<file path="src/rtl/vga_pkg.sv">
// Shared timing defaults, pixel-format codes and sync polarity codes for the VGA output path.
// Also provides the 16-bit to 24-bit pixel expansion used by the stream drivers.
package vga_pkg;

   localparam int DEF_H_ACTIVE = 640;
   localparam int DEF_H_FP     = 16;
   localparam int DEF_H_SYNC   = 96;
   localparam int DEF_H_BP     = 48;
   localparam int DEF_V_ACTIVE = 480;
   localparam int DEF_V_FP     = 10;
   localparam int DEF_V_SYNC   = 2;
   localparam int DEF_V_BP     = 33;
   localparam int DEF_H_TOTAL  = DEF_H_ACTIVE + DEF_H_FP + DEF_H_SYNC + DEF_H_BP;
   localparam int DEF_V_TOTAL  = DEF_V_ACTIVE + DEF_V_FP + DEF_V_SYNC + DEF_V_BP;

   localparam int FMT_RGB565 = 0;
   localparam int FMT_GR88   = 1;

   localparam int SYNC_ACTIVE_LOW  = 0;
   localparam int SYNC_ACTIVE_HIGH = 1;

   typedef struct packed {
      logic [7:0] r;
      logic [7:0] g;
      logic [7:0] b;
   } rgb888_t;

   // RGB565 widens each channel by replicating its MSBs; GR88 has no blue channel.
   function automatic rgb888_t map_pixel(input logic [15:0] d, input logic gr88);
      rgb888_t p;
      if (gr88) begin
         p.r = d[7:0];
         p.g = d[15:8];
         p.b = 8'h00;
      end else begin
         p.r = {d[15:11], d[15:13]};
         p.g = {d[10:5], d[10:9]};
         p.b = {d[4:0], d[4:2]};
      end
      return p;
   endfunction

endpackage

</file>
<file path="src/rtl/vga_timing_gen.sv">
// Parametrised raster counters producing display-enable, raw (active-true) syncs and frame start.
// Holds at (0,0) for one clock after reset so nothing is requested while reset is asserted.
module vga_timing_gen
   import vga_pkg::*;
#(
   parameter int H_ACTIVE = DEF_H_ACTIVE,
   parameter int H_FP     = DEF_H_FP,
   parameter int H_SYNC   = DEF_H_SYNC,
   parameter int H_BP     = DEF_H_BP,
   parameter int V_ACTIVE = DEF_V_ACTIVE,
   parameter int V_FP     = DEF_V_FP,
   parameter int V_SYNC   = DEF_V_SYNC,
   parameter int V_BP     = DEF_V_BP
) (
   input  logic clk,
   input  logic rst,
   output logic o_de,
   output logic o_hs,
   output logic o_vs,
   output logic o_frame_start
);

   localparam int H_TOTAL = H_ACTIVE + H_FP + H_SYNC + H_BP;
   localparam int V_TOTAL = V_ACTIVE + V_FP + V_SYNC + V_BP;
   localparam int H_W     = $clog2(H_TOTAL);
   localparam int V_W     = $clog2(V_TOTAL);

   localparam logic [H_W-1:0] H_LAST     = H_W'(H_TOTAL - 1);
   localparam logic [H_W-1:0] H_ACT_END  = H_W'(H_ACTIVE);
   localparam logic [H_W-1:0] H_SYNC_BEG = H_W'(H_ACTIVE + H_FP);
   localparam logic [H_W-1:0] H_SYNC_END = H_W'(H_ACTIVE + H_FP + H_SYNC);
   localparam logic [V_W-1:0] V_LAST     = V_W'(V_TOTAL - 1);
   localparam logic [V_W-1:0] V_ACT_END  = V_W'(V_ACTIVE);
   localparam logic [V_W-1:0] V_SYNC_BEG = V_W'(V_ACTIVE + V_FP);
   localparam logic [V_W-1:0] V_SYNC_END = V_W'(V_ACTIVE + V_FP + V_SYNC);

   logic           r_run;
   logic [H_W-1:0] r_h_cnt;
   logic [V_W-1:0] r_v_cnt;

   // Raster position; the first edge after reset only arms r_run, leaving (0,0) visible for one cycle.
   always_ff @(posedge clk or posedge rst) begin
      if (rst) begin
         r_run   <= 1'b0;
         r_h_cnt <= '0;
         r_v_cnt <= '0;
      end else if (!r_run) begin
         r_run <= 1'b1;
      end else if (r_h_cnt == H_LAST) begin
         r_h_cnt <= '0;
         if (r_v_cnt == V_LAST) begin
            r_v_cnt <= '0;
         end else begin
            r_v_cnt <= r_v_cnt + 1'b1;
         end
      end else begin
         r_h_cnt <= r_h_cnt + 1'b1;
      end
   end

   // Region decode from the registered position.
   always_comb begin
      o_de          = r_run & (r_h_cnt < H_ACT_END) & (r_v_cnt < V_ACT_END);
      o_hs          = r_run & (r_h_cnt >= H_SYNC_BEG) & (r_h_cnt < H_SYNC_END);
      o_vs          = r_run & (r_v_cnt >= V_SYNC_BEG) & (r_v_cnt < V_SYNC_END);
      o_frame_start = r_run & (r_h_cnt == '0) & (r_v_cnt == '0);
   end

endmodule

</file>
<file path="src/rtl/vga_stream_driver.sv">
// VGA output stage: pulls pixels from a 1-cycle-latency FIFO, expands them to 24-bit colour,
// aligns sync/blank with the data (2-clock latency) and tracks FIFO underflow.
module vga_stream_driver
   import vga_pkg::*;
#(
   parameter int H_ACTIVE = DEF_H_ACTIVE,
   parameter int H_FP     = DEF_H_FP,
   parameter int H_SYNC   = DEF_H_SYNC,
   parameter int H_BP     = DEF_H_BP,
   parameter int V_ACTIVE = DEF_V_ACTIVE,
   parameter int V_FP     = DEF_V_FP,
   parameter int V_SYNC   = DEF_V_SYNC,
   parameter int V_BP     = DEF_V_BP,
   parameter int SYNC_POL = SYNC_ACTIVE_LOW,
   parameter int PIX_FMT  = FMT_RGB565
) (
   input  logic        clk,
   input  logic        rst,
   input  logic [15:0] fifo_rddata,
   input  logic        fifo_empty,
   output logic        fifo_rdreq,
   output logic        oHS,
   output logic        oVS,
   output logic        oBLANK_n,
   output logic [7:0]  r_data,
   output logic [7:0]  g_data,
   output logic [7:0]  b_data,
   output logic        frame_start,
   output logic        underflow,
   output logic [15:0] underflow_cnt
);

   localparam logic SYNC_ON = 1'(SYNC_POL);
   localparam logic IS_GR88 = (PIX_FMT == FMT_GR88);

   logic    w_de0;
   logic    w_hs0;
   logic    w_vs0;
   logic    r_de1;
   logic    r_ok1;
   logic    r_hs1;
   logic    r_vs1;
   rgb888_t w_pix;

   vga_timing_gen #(
      .H_ACTIVE (H_ACTIVE),
      .H_FP     (H_FP),
      .H_SYNC   (H_SYNC),
      .H_BP     (H_BP),
      .V_ACTIVE (V_ACTIVE),
      .V_FP     (V_FP),
      .V_SYNC   (V_SYNC),
      .V_BP     (V_BP)
   ) u_timing (
      .clk           (clk),
      .rst           (rst),
      .o_de          (w_de0),
      .o_hs          (w_hs0),
      .o_vs          (w_vs0),
      .o_frame_start (frame_start)
   );

   assign fifo_rdreq = w_de0 & ~fifo_empty;

   // Pixel colour for stage 2: black whenever no word was actually read for this position.
   always_comb begin
      if (r_de1 && r_ok1) begin
         w_pix = map_pixel(fifo_rddata, IS_GR88);
      end else begin
         w_pix = '0;
      end
   end

   // Stage 1: remember what stage 0 decided while the FIFO word is in flight.
   always_ff @(posedge clk or posedge rst) begin
      if (rst) begin
         r_de1 <= 1'b0;
         r_ok1 <= 1'b0;
         r_hs1 <= 1'b0;
         r_vs1 <= 1'b0;
      end else begin
         r_de1 <= w_de0;
         r_ok1 <= fifo_rdreq;
         r_hs1 <= w_hs0;
         r_vs1 <= w_vs0;
      end
   end

   // Stage 2: pin registers, plus underflow accounting for visible pixels that had no data.
   always_ff @(posedge clk or posedge rst) begin
      if (rst) begin
         oHS           <= ~SYNC_ON;
         oVS           <= ~SYNC_ON;
         oBLANK_n      <= 1'b0;
         r_data        <= 8'h00;
         g_data        <= 8'h00;
         b_data        <= 8'h00;
         underflow     <= 1'b0;
         underflow_cnt <= 16'h0000;
      end else begin
         oHS      <= r_hs1 ? SYNC_ON : ~SYNC_ON;
         oVS      <= r_vs1 ? SYNC_ON : ~SYNC_ON;
         oBLANK_n <= r_de1;
         r_data   <= w_pix.r;
         g_data   <= w_pix.g;
         b_data   <= w_pix.b;
         if (r_de1 && !r_ok1) begin
            underflow <= 1'b1;
            if (underflow_cnt != 16'hFFFF) begin
               underflow_cnt <= underflow_cnt + 16'd1;
            end else begin
               underflow_cnt <= underflow_cnt;
            end
         end else begin
            underflow     <= underflow;
            underflow_cnt <= underflow_cnt;
         end
      end
   end

endmodule

</file>
<file path="config.mk">
export PLATFORM = asap7
export DESIGN_NAME = vga_stream_driver
export DESIGN_NICKNAME = d
export VERILOG_FILES = /design/src/rtl/vga_pkg.sv /design/src/rtl/vga_timing_gen.sv /design/src/rtl/vga_stream_driver.sv
export SDC_FILE = /design/constraint.sdc
export NUM_CORES = 1
export LEC_CHECK = 0
export ABC_AREA = 1
export BUFFER_PORTS_ARGS = -buffer_cell BUFx2_ASAP7_75t_R
export CELL_PAD_IN_SITES_DETAIL_PLACEMENT = 1
export CELL_PAD_IN_SITES_GLOBAL_PLACEMENT = 1
export CORE_ASPECT_RATIO = 1.5
export CORE_MARGIN = 2.5
export CORE_UTILIZATION = 31
export CORNER = TC
export DETAILED_ROUTE_END_ITERATION = 7
export PLACE_DENSITY_LB_ADDON = 0.2
export SETUP_SLACK_MARGIN = 50.0
export SLEW_MARGIN = 20
export SYNTH_ARGS = -nofsm -noshare
export SYNTH_HDL_FRONTEND = slang
export SYNTH_SLANG_ARGS = --single-unit
</file>
<file path="constraint.sdc">
# times in ps, capacitances in fF
create_clock -name clk -period 320 [get_ports clk]
set_input_delay 0 -clock clk [delete_from_list [all_inputs] [get_ports clk]]
set_output_delay 0 -clock clk [all_outputs]
set_load 2 [all_outputs]
</file>
==> results.yml, run 1 <==
outcome:
  status: "finished, violations left"
  failed_checks: "negative hold slack"
cells_and_area:
  final_common_cell: "BUFx2"
  fin_area_um2: 66.3
  area_growth_pct: 38.8
  multi_input_area_um2: 20.6
  antennaDiodeCount: 0
  final_core_utilization_pct: 44.4
  mostFrequentLayoutCells: "BUFx2, TIEHIx1, DFFASRHQNx1"
  instances_no_fill: 660
  seqCellArea_um2: 23.1
  layout-drive-gt1-share_pct: 41.1
  fin_nets: 564
  fill_cells: 1023
synthesis:
  yosys_warnings: 1
  syn_inst: 328
  synth_cell_types: 29
  synth_seq_cells: 61
  synth-seq-area-share_pct: 48.4
  synthesis.area_um2: 47.7
  synth.avg_cell_area_um2: 0.146
power_and_ir_drop:
  power_density_nw_per_um2: 8310
  p_leak_nw: 49.9
  total_power_mw: 0.551
  max-vdd-ir-drop_uv: 3070
worst_hold_path:
  hp-class: "input port to asynchronous set/reset pin"
setup_path:
  crit_path_top_delay_cell: "DFFASRHQNx1"
  rr_startpoint: "underflow_cnt[8]$_DFFE_PP0P_"
  path_buf_inv: 1
  cp_slowest_stage_delay_ps: 80
  crit_fanout: 6
  crit_start: "underflow_cnt[8]$_DFFE_PP0P_"
  crit_type: "register to register"
  cp-end-kind: "register"
  arrival_ps: 309
  cp-start-kind: "register"
  path_common_cell: "NAND2x1"
  crit_chain: "NOR2x2 -> NAND2x1 -> NOR2x1 -> AO21x1 -> BUFx3 -> NAND2x1 -> OAI21x1"
  cp_data_required_time_ps: 367
  cp_top_family: "simple AND/OR/NAND/NOR gates"
global_routing:
  grt_pass1_wl_um: 1800
  grt_pass1_vias: 3503
  overflow: 0
  grt_max_degree: 34
  track_usage_pct: 4.59
floorplanning:
  io_pins: 65
  core_um2: 149
  fp-row-count: 55
  die_w_um: 15.1
  start_util_pct: 32.0
  die_area_um2: 306
  die_h_um: 20.2
sta:
  rsz0062_at_grt: "yes"
  worst_pin_slew_ps: 155
  period_share_pct: 81.8
  timing.setup.tns_ps: 0
  drv_slew: 0
  finalHoldViolCount: 8
  hold_slack_ps: -1.59
  worst_slew_margin_rel_pct: 51.4
  setup_ws_ps: 58.3
  timing.fmax_mhz: 3820
  layout_min_cycle_time_ps: 262
  setup_viol: 0
  skew_ps: 4.41
drt:
  dr.pass1.iters: 3
  wl_um: 1140
  drtIter0Drc: 44
  vias: 3377
  wl_per_cell_um: 1.72
  via_per_inst: 5.12
  top_layer_used: "M5"
  wl_m2_um: 423
  antenna_left: 0
  wl_m4_um: 54
  drc: 0
  wl_m3_um: 617
clock_tree:
  htree_levels: 3
  clkTransAtPathRegs_ps: 23
  numCtsBuffers: 9
  clk_path_buf_depth: 2
  clockRootBuffer: "BUFx4"
  cts_tree: "done"
  clk_latency_ps: 62
  cts.sinks: 61
placement:
  dp_slack_ps: 46.8
  place_inst: 557
  portBuffers: 64
  placed_area_um2: 57.8
  hpwl_um: 859
  gp_congestion: 0.514
flow_run:
  drv_cap: 0
-- cells by family after synthesis --
group,Yosys count,share of synthesized area (%)
other,1,0.0916
XOR/XNOR,19,6.41
buffers and inverters,78,8.52
AND/OR/NAND/NOR,133,27.7
AO/OA/AOI/OAI,36,8.82
flip-flops,61,48.4
-- path summary, 6_finish.rpt --
check	to	depth (start not counted)	slack, ps
min reg2reg	oHS$_DFF_PP1_	0	39
min	underflow_cnt[8]$_DFFE_PP0P_	4	-2
max	underflow_cnt[10]$_DFFE_PP0P_	7	58
min in group clk	r_data[5]$_DFF_PP0_	5	3
max in group asynchronous	r_ok1$_DFF_PP0_	5	212
max reg2reg	underflow_cnt[10]$_DFFE_PP0P_	7	58
-- flip-flops by register name, summed over array words and instances, names as in the netlist --
signal            cells
u_timing.r_v_cnt     10
underflow_cnt        16
r_de1                 1
u_timing.r_run        1
u_timing.r_h_cnt     10
g_data                6
r_data                5
oVS                   1
r_ok1                 1
underflow             1
oHS                   1
r_vs1                 1
r_hs1                 1
b_data                5
oBLANK_n              1
-- worst min-delay path, cell delays in order --
cell and delay [ps]:
BUFx2 15, BUFx2 17, BUFx2 18, INVx2 51
-- cell usage after synthesis, drive strengths merged --
cell / number / area, um^2
BUF: 14 / 1.20
XNOR2: 1 / 0.160
INV: 64 / 2.87
OR3: 6 / 0.525
NAND3: 7 / 1.12
XOR2: 18 / 2.90
AND4: 7 / 0.714
NOR3: 8 / 1.28
AND3: 26 / 2.27
AO31: 1 / 0.233
AND5: 1 / 0.117
TIEHI: 1 / 0.0437
AOI21: 13 / 1.52
OA21: 3 / 0.306
DFFASRHQN: 61 / 23.1
AND2: 12 / 1.11
AOI211: 1 / 0.175
OR4: 2 / 0.204
OAI21: 14 / 1.63
NOR2: 30 / 2.74
AO21: 4 / 0.350
NAND2: 34 / 3.15
-- final cells by class --
type / instances / area share (%)
clock buffer: 9 / 1.39
clock inverter: 7 / 0.924
inverter: 64 / 4.46
multi-input combinational: 188 / 31.1
sequential: 61 / 34.9
tap: 110 / 4.84
tie: 62 / 4.09
timing repair buffer: 159 / 18.3
-- what timing repair did --
| item | in CTS | in global routing |
|---|---|---|
| resized for setup | 4 | 5 |
| setup endpoints to repair | 5 | 11 |
| pin swaps | 0 | 3 |
| hold endpoints to repair | 48 | 2 |
| setup buffers | 5 | 19 |
| hold buffers | 61 | 2 |
-- where the power goes --
group	total, mW	internal [mW]	switching (mW)	leakage, nW
logic	0.184	0.0923	0.0917	38.8
registers	0.211	0.186	0.0252	9.35
clock network	0.156	0.0613	0.0948	1.79
total	0.551	0.339	0.212	49.9
-- metal layers --
metal  GRT usage [%]  vias to the layer above
M7                 0                        -
M6                 0                        0
M5              1.52                        0
M4              1.40                       42
M3              10.2                       99
M2              8.90                     1852
M1                 -                     1384
(Power assumes the default switching activity.)
==> inputs of run 2 (changes only) <==
- ABC_AREA: 1 -> 0
- clock period: 320 -> 270 ps (I/O delays scaled with it)
==> run 2 against run 1 <==
Against the previous run: global-route usage increased by 0.39 points; register-to-register slack got worse by 74 ps; first-iteration DRC count up 59%; largest power group is now combinational cells; the flow finishes with violations (negative setup slack).
==> results.yml, run 2 <==
drt:
  wl_m4_um: 76
  drc: 0
  wl_per_cell_um: 1.82
  wl_m3_um: 612
  antenna_left: 0
  wl_m2_um: 383
  vias: 3292
  wl_um: 1130
  dr.pass1.iters: 3
  drtIter0Drc: 70
  via_per_inst: 5.32
global_routing:
  grt_pass1_wl_um: 1750
  track_usage_pct: 4.98
  overflow: 0
  grt_pass1_vias: 3381
  grt_max_degree: 24
worst_hold_path:
  hp-class: "input port to register"
  worstHoldStart: "fifo_rddata[1]"
  holdPathStages: 5
  hold_end: "b_data[4]$_DFF_PP0_"
setup_path:
  crit_fanout: 2
  rr_worst_depth: 4
  cp_top_family: "simple AND/OR/NAND/NOR gates"
  crit_path_top_delay_cell: "DFFASRHQNx1"
  arrival_ps: 292
  r2r_end: "u_timing.r_v_cnt[7]$_DFFE_PP0P_"
  cp-end-kind: "output pin"
  crit_chain: "BUFx3 -> AND4x1 -> AND4x1 -> AND3x1 -> AND5x1 -> BUFx3"
  reg2reg_slack_ps: -16
  cp-start-kind: "register"
  cp_slowest_stage_delay_ps: 62
  cp_data_required_time_ps: 270
  path_buf_inv: 2
  crit_type: "register to output pin"
  rr_startpoint: "u_timing.r_h_cnt[2]$_DFFE_PP0P_"
cells_and_area:
  fin_nets: 529
  final_common_cell: "BUFx2"
  antennaDiodeCount: 0
  mostFrequentLayoutCells: "BUFx2, TIEHIx1, DFFASRHQNx1"
  largest_register_ff_count: 16
  final_core_utilization_pct: 47.7
  fin_area_um2: 63.6
  area_growth_pct: 49.1
  top_regs: "underflow_cnt: 16 flops, u_timing.r_h_cnt: 10 flops, u_timing.r_v_cnt: 10 flops"
  layout-drive-gt1-share_pct: 49.1
  largest-register: "underflow_cnt"
sta:
  rsz0062_at_grt: "yes"
  skew_ps: 3.47
  timing.setup.tns_ps: -116
  drv_slew: 0
  setup_ws_ps: -22.0
  worst_slew_margin_rel_pct: 67.1
  timing.fmax_mhz: 3420
  period_share_pct: 108
  worst_pin_slew_ps: 105
  finalHoldViolCount: 0
  hold_slack_ps: 6.39
  setup_viol: 10
  layout_min_cycle_time_ps: 292
synthesis:
  synth.avg_cell_area_um2: 0.155
  yosys_warnings: 1
  syn_inst: 276
  synthArstFlopShare_pct: 100
  synth_most_common_cell: "DFFASRHQNx1"
  yosys-top-cells-area: "DFFASRHQNx1, XNOR2x2, INVx1"
  synth_seq_cells: 61
  ys.flop_type: "DFFASRHQNx1"
  synth_cell_types: 25
  synth_top_cell_area_share_pct: 54.2
  synth_common_cells: "DFFASRHQNx1, INVx1, AND2x2, OR3x1"
  synth_largest_area_cell: "DFFASRHQNx1"
  synth-seq-area-share_pct: 54.2
  synthesis.area_um2: 42.7
clock_tree:
  cts.sinks: 61
  clk_latency_ps: 62
  clkTransAtPathRegs_ps: 21
  clockRootBuffer: "BUFx4"
  cts_tree: "done"
  clk_path_buf_depth: 2
  htree_levels: 3
  numCtsBuffers: 9
floorplanning:
  die_area_um2: 282
  die_h_um: 19.4
  fp-row-count: 52
  start_util_pct: 32.0
  core_um2: 133
  die_w_um: 14.6
  io_pins: 65
outcome:
  failed_checks: "negative setup slack"
  status: "finished, violations left"
flow_run:
  drv_cap: 0
power_and_ir_drop:
  max-vdd-ir-drop_uv: 3940
  p_leak_nw: 51.6
  power_density_nw_per_um2: 11500
placement:
  hpwl_um: 813
  gp_congestion: 0.539
  dp_slack_ps: -20.0
  placed_area_um2: 54.5
  portBuffers: 64
## run 2: cell types whose count changed in the layout (fill, tap and decap cells not counted), sizes merged, moves of 13 or more
cell   delta
AND3     -22
NAND2    -29
BUF      +24
XNOR2    +14
INV      -18
OR4      +13
NOR2     -22
## run 2: layout make-up
cell class,instances,area (um^2)
fillers,918,69.8
flip-flops and latches,61,23.1
multi-input cells,147,16.4
repair buffers,178,14.3
well taps,104,3.03
tie cells,62,2.71
inverters,51,2.25
clock buffers,14,1.75
clock inverters,2,0.146
## run 2: worst max path at each step
stage / startpoint / to / slack, ps / cells after the start
after floorplan: u_timing.r_h_cnt[3]$_DFFE_PP0P_ / u_timing.r_v_cnt[6]$_DFFE_PP0P_ / -40 / 5
after global placement: u_timing.r_h_cnt[3]$_DFFE_PP0P_ / u_timing.r_v_cnt[7]$_DFFE_PP0P_ / -15 / 4
after detailed placement: u_timing.r_h_cnt[2]$_DFFE_PP0P_ / u_timing.r_v_cnt[7]$_DFFE_PP0P_ / -20 / 4
after CTS: u_timing.r_h_cnt[1]$_DFFE_PP0P_ / frame_start / -25 / 6
after global routing: u_timing.r_h_cnt[0]$_DFFE_PP0P_ / frame_start / -31 / 6
final: u_timing.r_h_cnt[0]$_DFFE_PP0P_ / frame_start / -22 / 6
## run 2: kinds of logic (layout without fill, tap and decap cells)
kind of cell,count (synthesis),count (layout),share of synthesized area (%)
buf+inv,67,245,8.13
simple gates,97,97,22.3
other cells,1,62,0.102
flops,61,61,54.2
compound gates,27,27,6.66
xor+xnor,23,23,8.64
## run 2: report_power, final
part	switching [mW]	internal, mW	total [mW]	leakage (nW)
logic	0.117	0.150	0.267	39.8
registers	0.0175	0.225	0.242	9.39
clock network	0.0995	0.122	0.221	2.39
## run 2: layer usage
metal / GRT usage (%) / part of all wire, % / vias to the layer above
M7: 0 / 0 / -
M6: 0 / 0 / 0
M5: 2.22 / 4.9 / 0
M4: 1.80 / 6.7 / 49
M3: 11.4 / 54 / 126
M2: 8.70 / 34 / 1810
M1: - / - / 1307
## run 2: repair_timing
item                       in CTS  in global routing
pin swaps                      35                 11
gates resized for setup        10                  3
hold buffers                   55                  0
setup buffers                  18                 12
setup endpoints to repair      31                 39
hold endpoints to repair       42                  0
## run 2: per-stage QoR
step,instances,total power [mW]
floorplan,337,0.385
global placement,518,0.458
detailed placement,518,0.463
CTS,607,0.722
global route,619,0.760
finish,619,0.731
## run 2: worst reg2reg max path: stages (launching register included)
cell,delay [ps]
DFFASRHQNx1,64
OR5x1,55
OR5x1,67
OR5x1,50
XOR2x2,34
==> inputs of run 3 (changes only) <==
--- a/config.mk
+++ b/config.mk
@@ -9,2 +9,3 @@
 export BUFFER_PORTS_ARGS = -buffer_cell BUFx2_ASAP7_75t_R
+export CAP_MARGIN = 10
 export CELL_PAD_IN_SITES_DETAIL_PLACEMENT = 1
@@ -22 +23,2 @@
 export SYNTH_SLANG_ARGS = --single-unit
+export TNS_END_PERCENT = 50
==> constraint.sdc (replaced) <==
# times in ps, capacitances in fF
create_clock -name clk -period 270 [get_ports clk]
set_input_delay 40.5 -clock clk [delete_from_list [all_inputs] [get_ports clk]]
set_output_delay 40.5 -clock clk [all_outputs]
set_load 2 [all_outputs]
==> run 3 against run 2 <==
Against the previous run: the flow still finishes with violations (negative setup slack); sequential share of layout area grew 1.3 points; clock skew grew 0.65 ps; non-clock buffer count shrank 38; die area is the same; combinational power is essentially flat; maximum frequency shrank 11%; clock power shrank 8%; wire length shrank 7.7%; setup slack lost 37 ps; critical path depth is the same; largest cell class unchanged; highest routed layer unchanged.
==> results.yml, run 3 (synthesized netlist as in run 2, its figures left out) <==
outcome:
  status: "finished, violations left"
  failed_checks: "negative setup slack"
sta:
  finalHoldViolCount: 0
  worst_pin_slew_ps: 108
  worst_slew_margin_rel_pct: 66.2
  drv_slew: 0
  layout_min_cycle_time_ps: 329
  skew_ps: 4.13
  rsz0062_at_grt: "yes"
  period_share_pct: 122
  timing.fmax_mhz: 3040
  setup_ws_ps: -59.3
  setup_viol: 11
global_routing:
  overflow: 0
  grt_pass1_vias: 3180
  track_usage_pct: 4.58
  grt_pass1_wl_um: 1630
  grt_max_degree: 18
clock_tree:
  clk_path_buf_depth: 2
  clk_latency_ps: 62
  numCtsBuffers: 9
  clkTransAtPathRegs_ps: 22
  htree_levels: 3
  clockRootBuffer: "BUFx4"
  cts.sinks: 61
  cts_tree: "done"
cells_and_area:
  mostFrequentLayoutCells: "BUFx2, TIEHIx1, DFFASRHQNx1"
  antennaDiodeCount: 0
  final_common_cell: "BUFx2"
  fill_cells: 917
  fin_nets: 491
  largest-register: "underflow_cnt"
  instances_no_fill: 581
  fin_area_um2: 61.5
  layout-drive-gt1-share_pct: 46.5
  final_core_utilization_pct: 46.1
  top_regs: "underflow_cnt: 16 flops, u_timing.r_h_cnt: 10 flops, u_timing.r_v_cnt: 10 flops"
  area_growth_pct: 44.0
  largest_register_ff_count: 16
setup_path:
  cp-start-kind: "register"
  rr_startpoint: "u_timing.r_h_cnt[1]$_DFFE_PP0P_"
  crit_start: "u_timing.r_h_cnt[3]$_DFFE_PP0P_"
  arrival_ps: 289
  crit_type: "register to output pin"
  cp_data_required_time_ps: 230
  crit_fanout: 2
  cp-end-kind: "output pin"
drt:
  drtIter0Drc: 66
  wl_m4_um: 67
  wl_m2_um: 348
  via_per_inst: 5.41
  wl_m3_um: 572
  antenna_left: 0
  dr.pass1.iters: 4
  wl_per_cell_um: 1.79
  top_layer_used: "M5"
  wl_um: 1040
  vias: 3142
  drc: 0
placement:
  place_inst: 523
  placed_area_um2: 54.8
  gp_congestion: 0.537
  dp_slack_ps: -20.9
  portBuffers: 64
  hpwl_um: 830
floorplanning:
  die_h_um: 19.4
  die_w_um: 14.6
  core_um2: 133
  start_util_pct: 32.0
  fp-row-count: 52
  io_pins: 65
  die_area_um2: 282
worst_hold_path:
  hp-class: "input port to asynchronous set/reset pin"
power_and_ir_drop:
  max-vdd-ir-drop_uv: 3400
  power_density_nw_per_um2: 11700
  p_leak_nw: 51.4
flow_run:
  drv_cap: 0
-- run 3: cell types whose count changed in the layout (fill, tap and decap cells not counted), sizes merged --
| cell | delta |
|---|---|
| INV | +2 |
| BUF | -40 |
-- run 3: worst paths after layout --
path | to | slack, ps | cells past startpoint
min in group clk | r_data[6]$_DFF_PP0_ | 12 | 3
setup reg to reg | u_timing.r_v_cnt[5]$_DFFE_PP0P_ | -33 | 6
hold reg to reg | oVS$_DFF_PP1_ | 40 | 0
max in group asynchronous | u_timing.r_h_cnt[2]$_DFFE_PP0P_ | 188 | 4
setup / recovery | frame_start | -59 | 6
hold / removal | r_vs1$_DFF_PP0_ | 6 | 3
-- run 3: timing repair --
action	CTS	global route
endpoints found under the setup margin	41	50
gates resized for setup	37	10
pin swaps	44	31
endpoints found under the hold margin	28	0
hold buffers	17	0
setup buffers	15	10
-- run 3: power by group --
part           leakage, nW  internal (mW)  switching, mW  total (mW)
clock                 2.17          0.101          0.103       0.204
combinational         39.8          0.151          0.117       0.268
sequential            9.39          0.225         0.0190       0.244
total                 51.4          0.477          0.239       0.716
-- run 3: stage by stage --
stage	total power, mW	hold WS [ps]	TNS, ps
4_1_cts	0.707	6.11	-289
6_report	0.716	5.70	-258
5_1_grt	0.743	4.52	-349
2_1_floorplan	0.383	40.9	-220
3_5_place_dp	0.466	41.3	-63.1
3_3_place_gp	0.464	41.2	-51.1
-- run 3: worst max-delay path: stages, from the launching register on --
cell and delay, ps:
DFFASRHQNx1 61, BUFx3 22, AND4x1 32, AND4x1 30, AND3x1 25, AND5x1 36, BUFx3 21
-- run 3: area by class of cell --
| cell class | instances | area, um^2 | share of cell area, % |
|---|---|---|---|
| flip-flops and latches | 61 | 23.1 | 37.6 |
| multi-input cells | 147 | 16.2 | 26.3 |
| repair buffers | 140 | 12.2 | 19.9 |
| well taps | 104 | 3.03 | 4.93 |
| tie cells | 62 | 2.71 | 4.41 |
| inverters | 51 | 2.43 | 3.96 |
| clock buffers | 12 | 1.40 | 2.28 |
| clock inverters | 4 | 0.350 | 0.569 |
-- run 3: routing by layer --
metal | track usage, % | up-vias
M1 | - | 1230
M2 | 7.90 | 1741
M3 | 10.6 | 125
M4 | 1.66 | 46
M5 | 1.96 | 0
M6 | 0 | 0
M7 | 0 | -
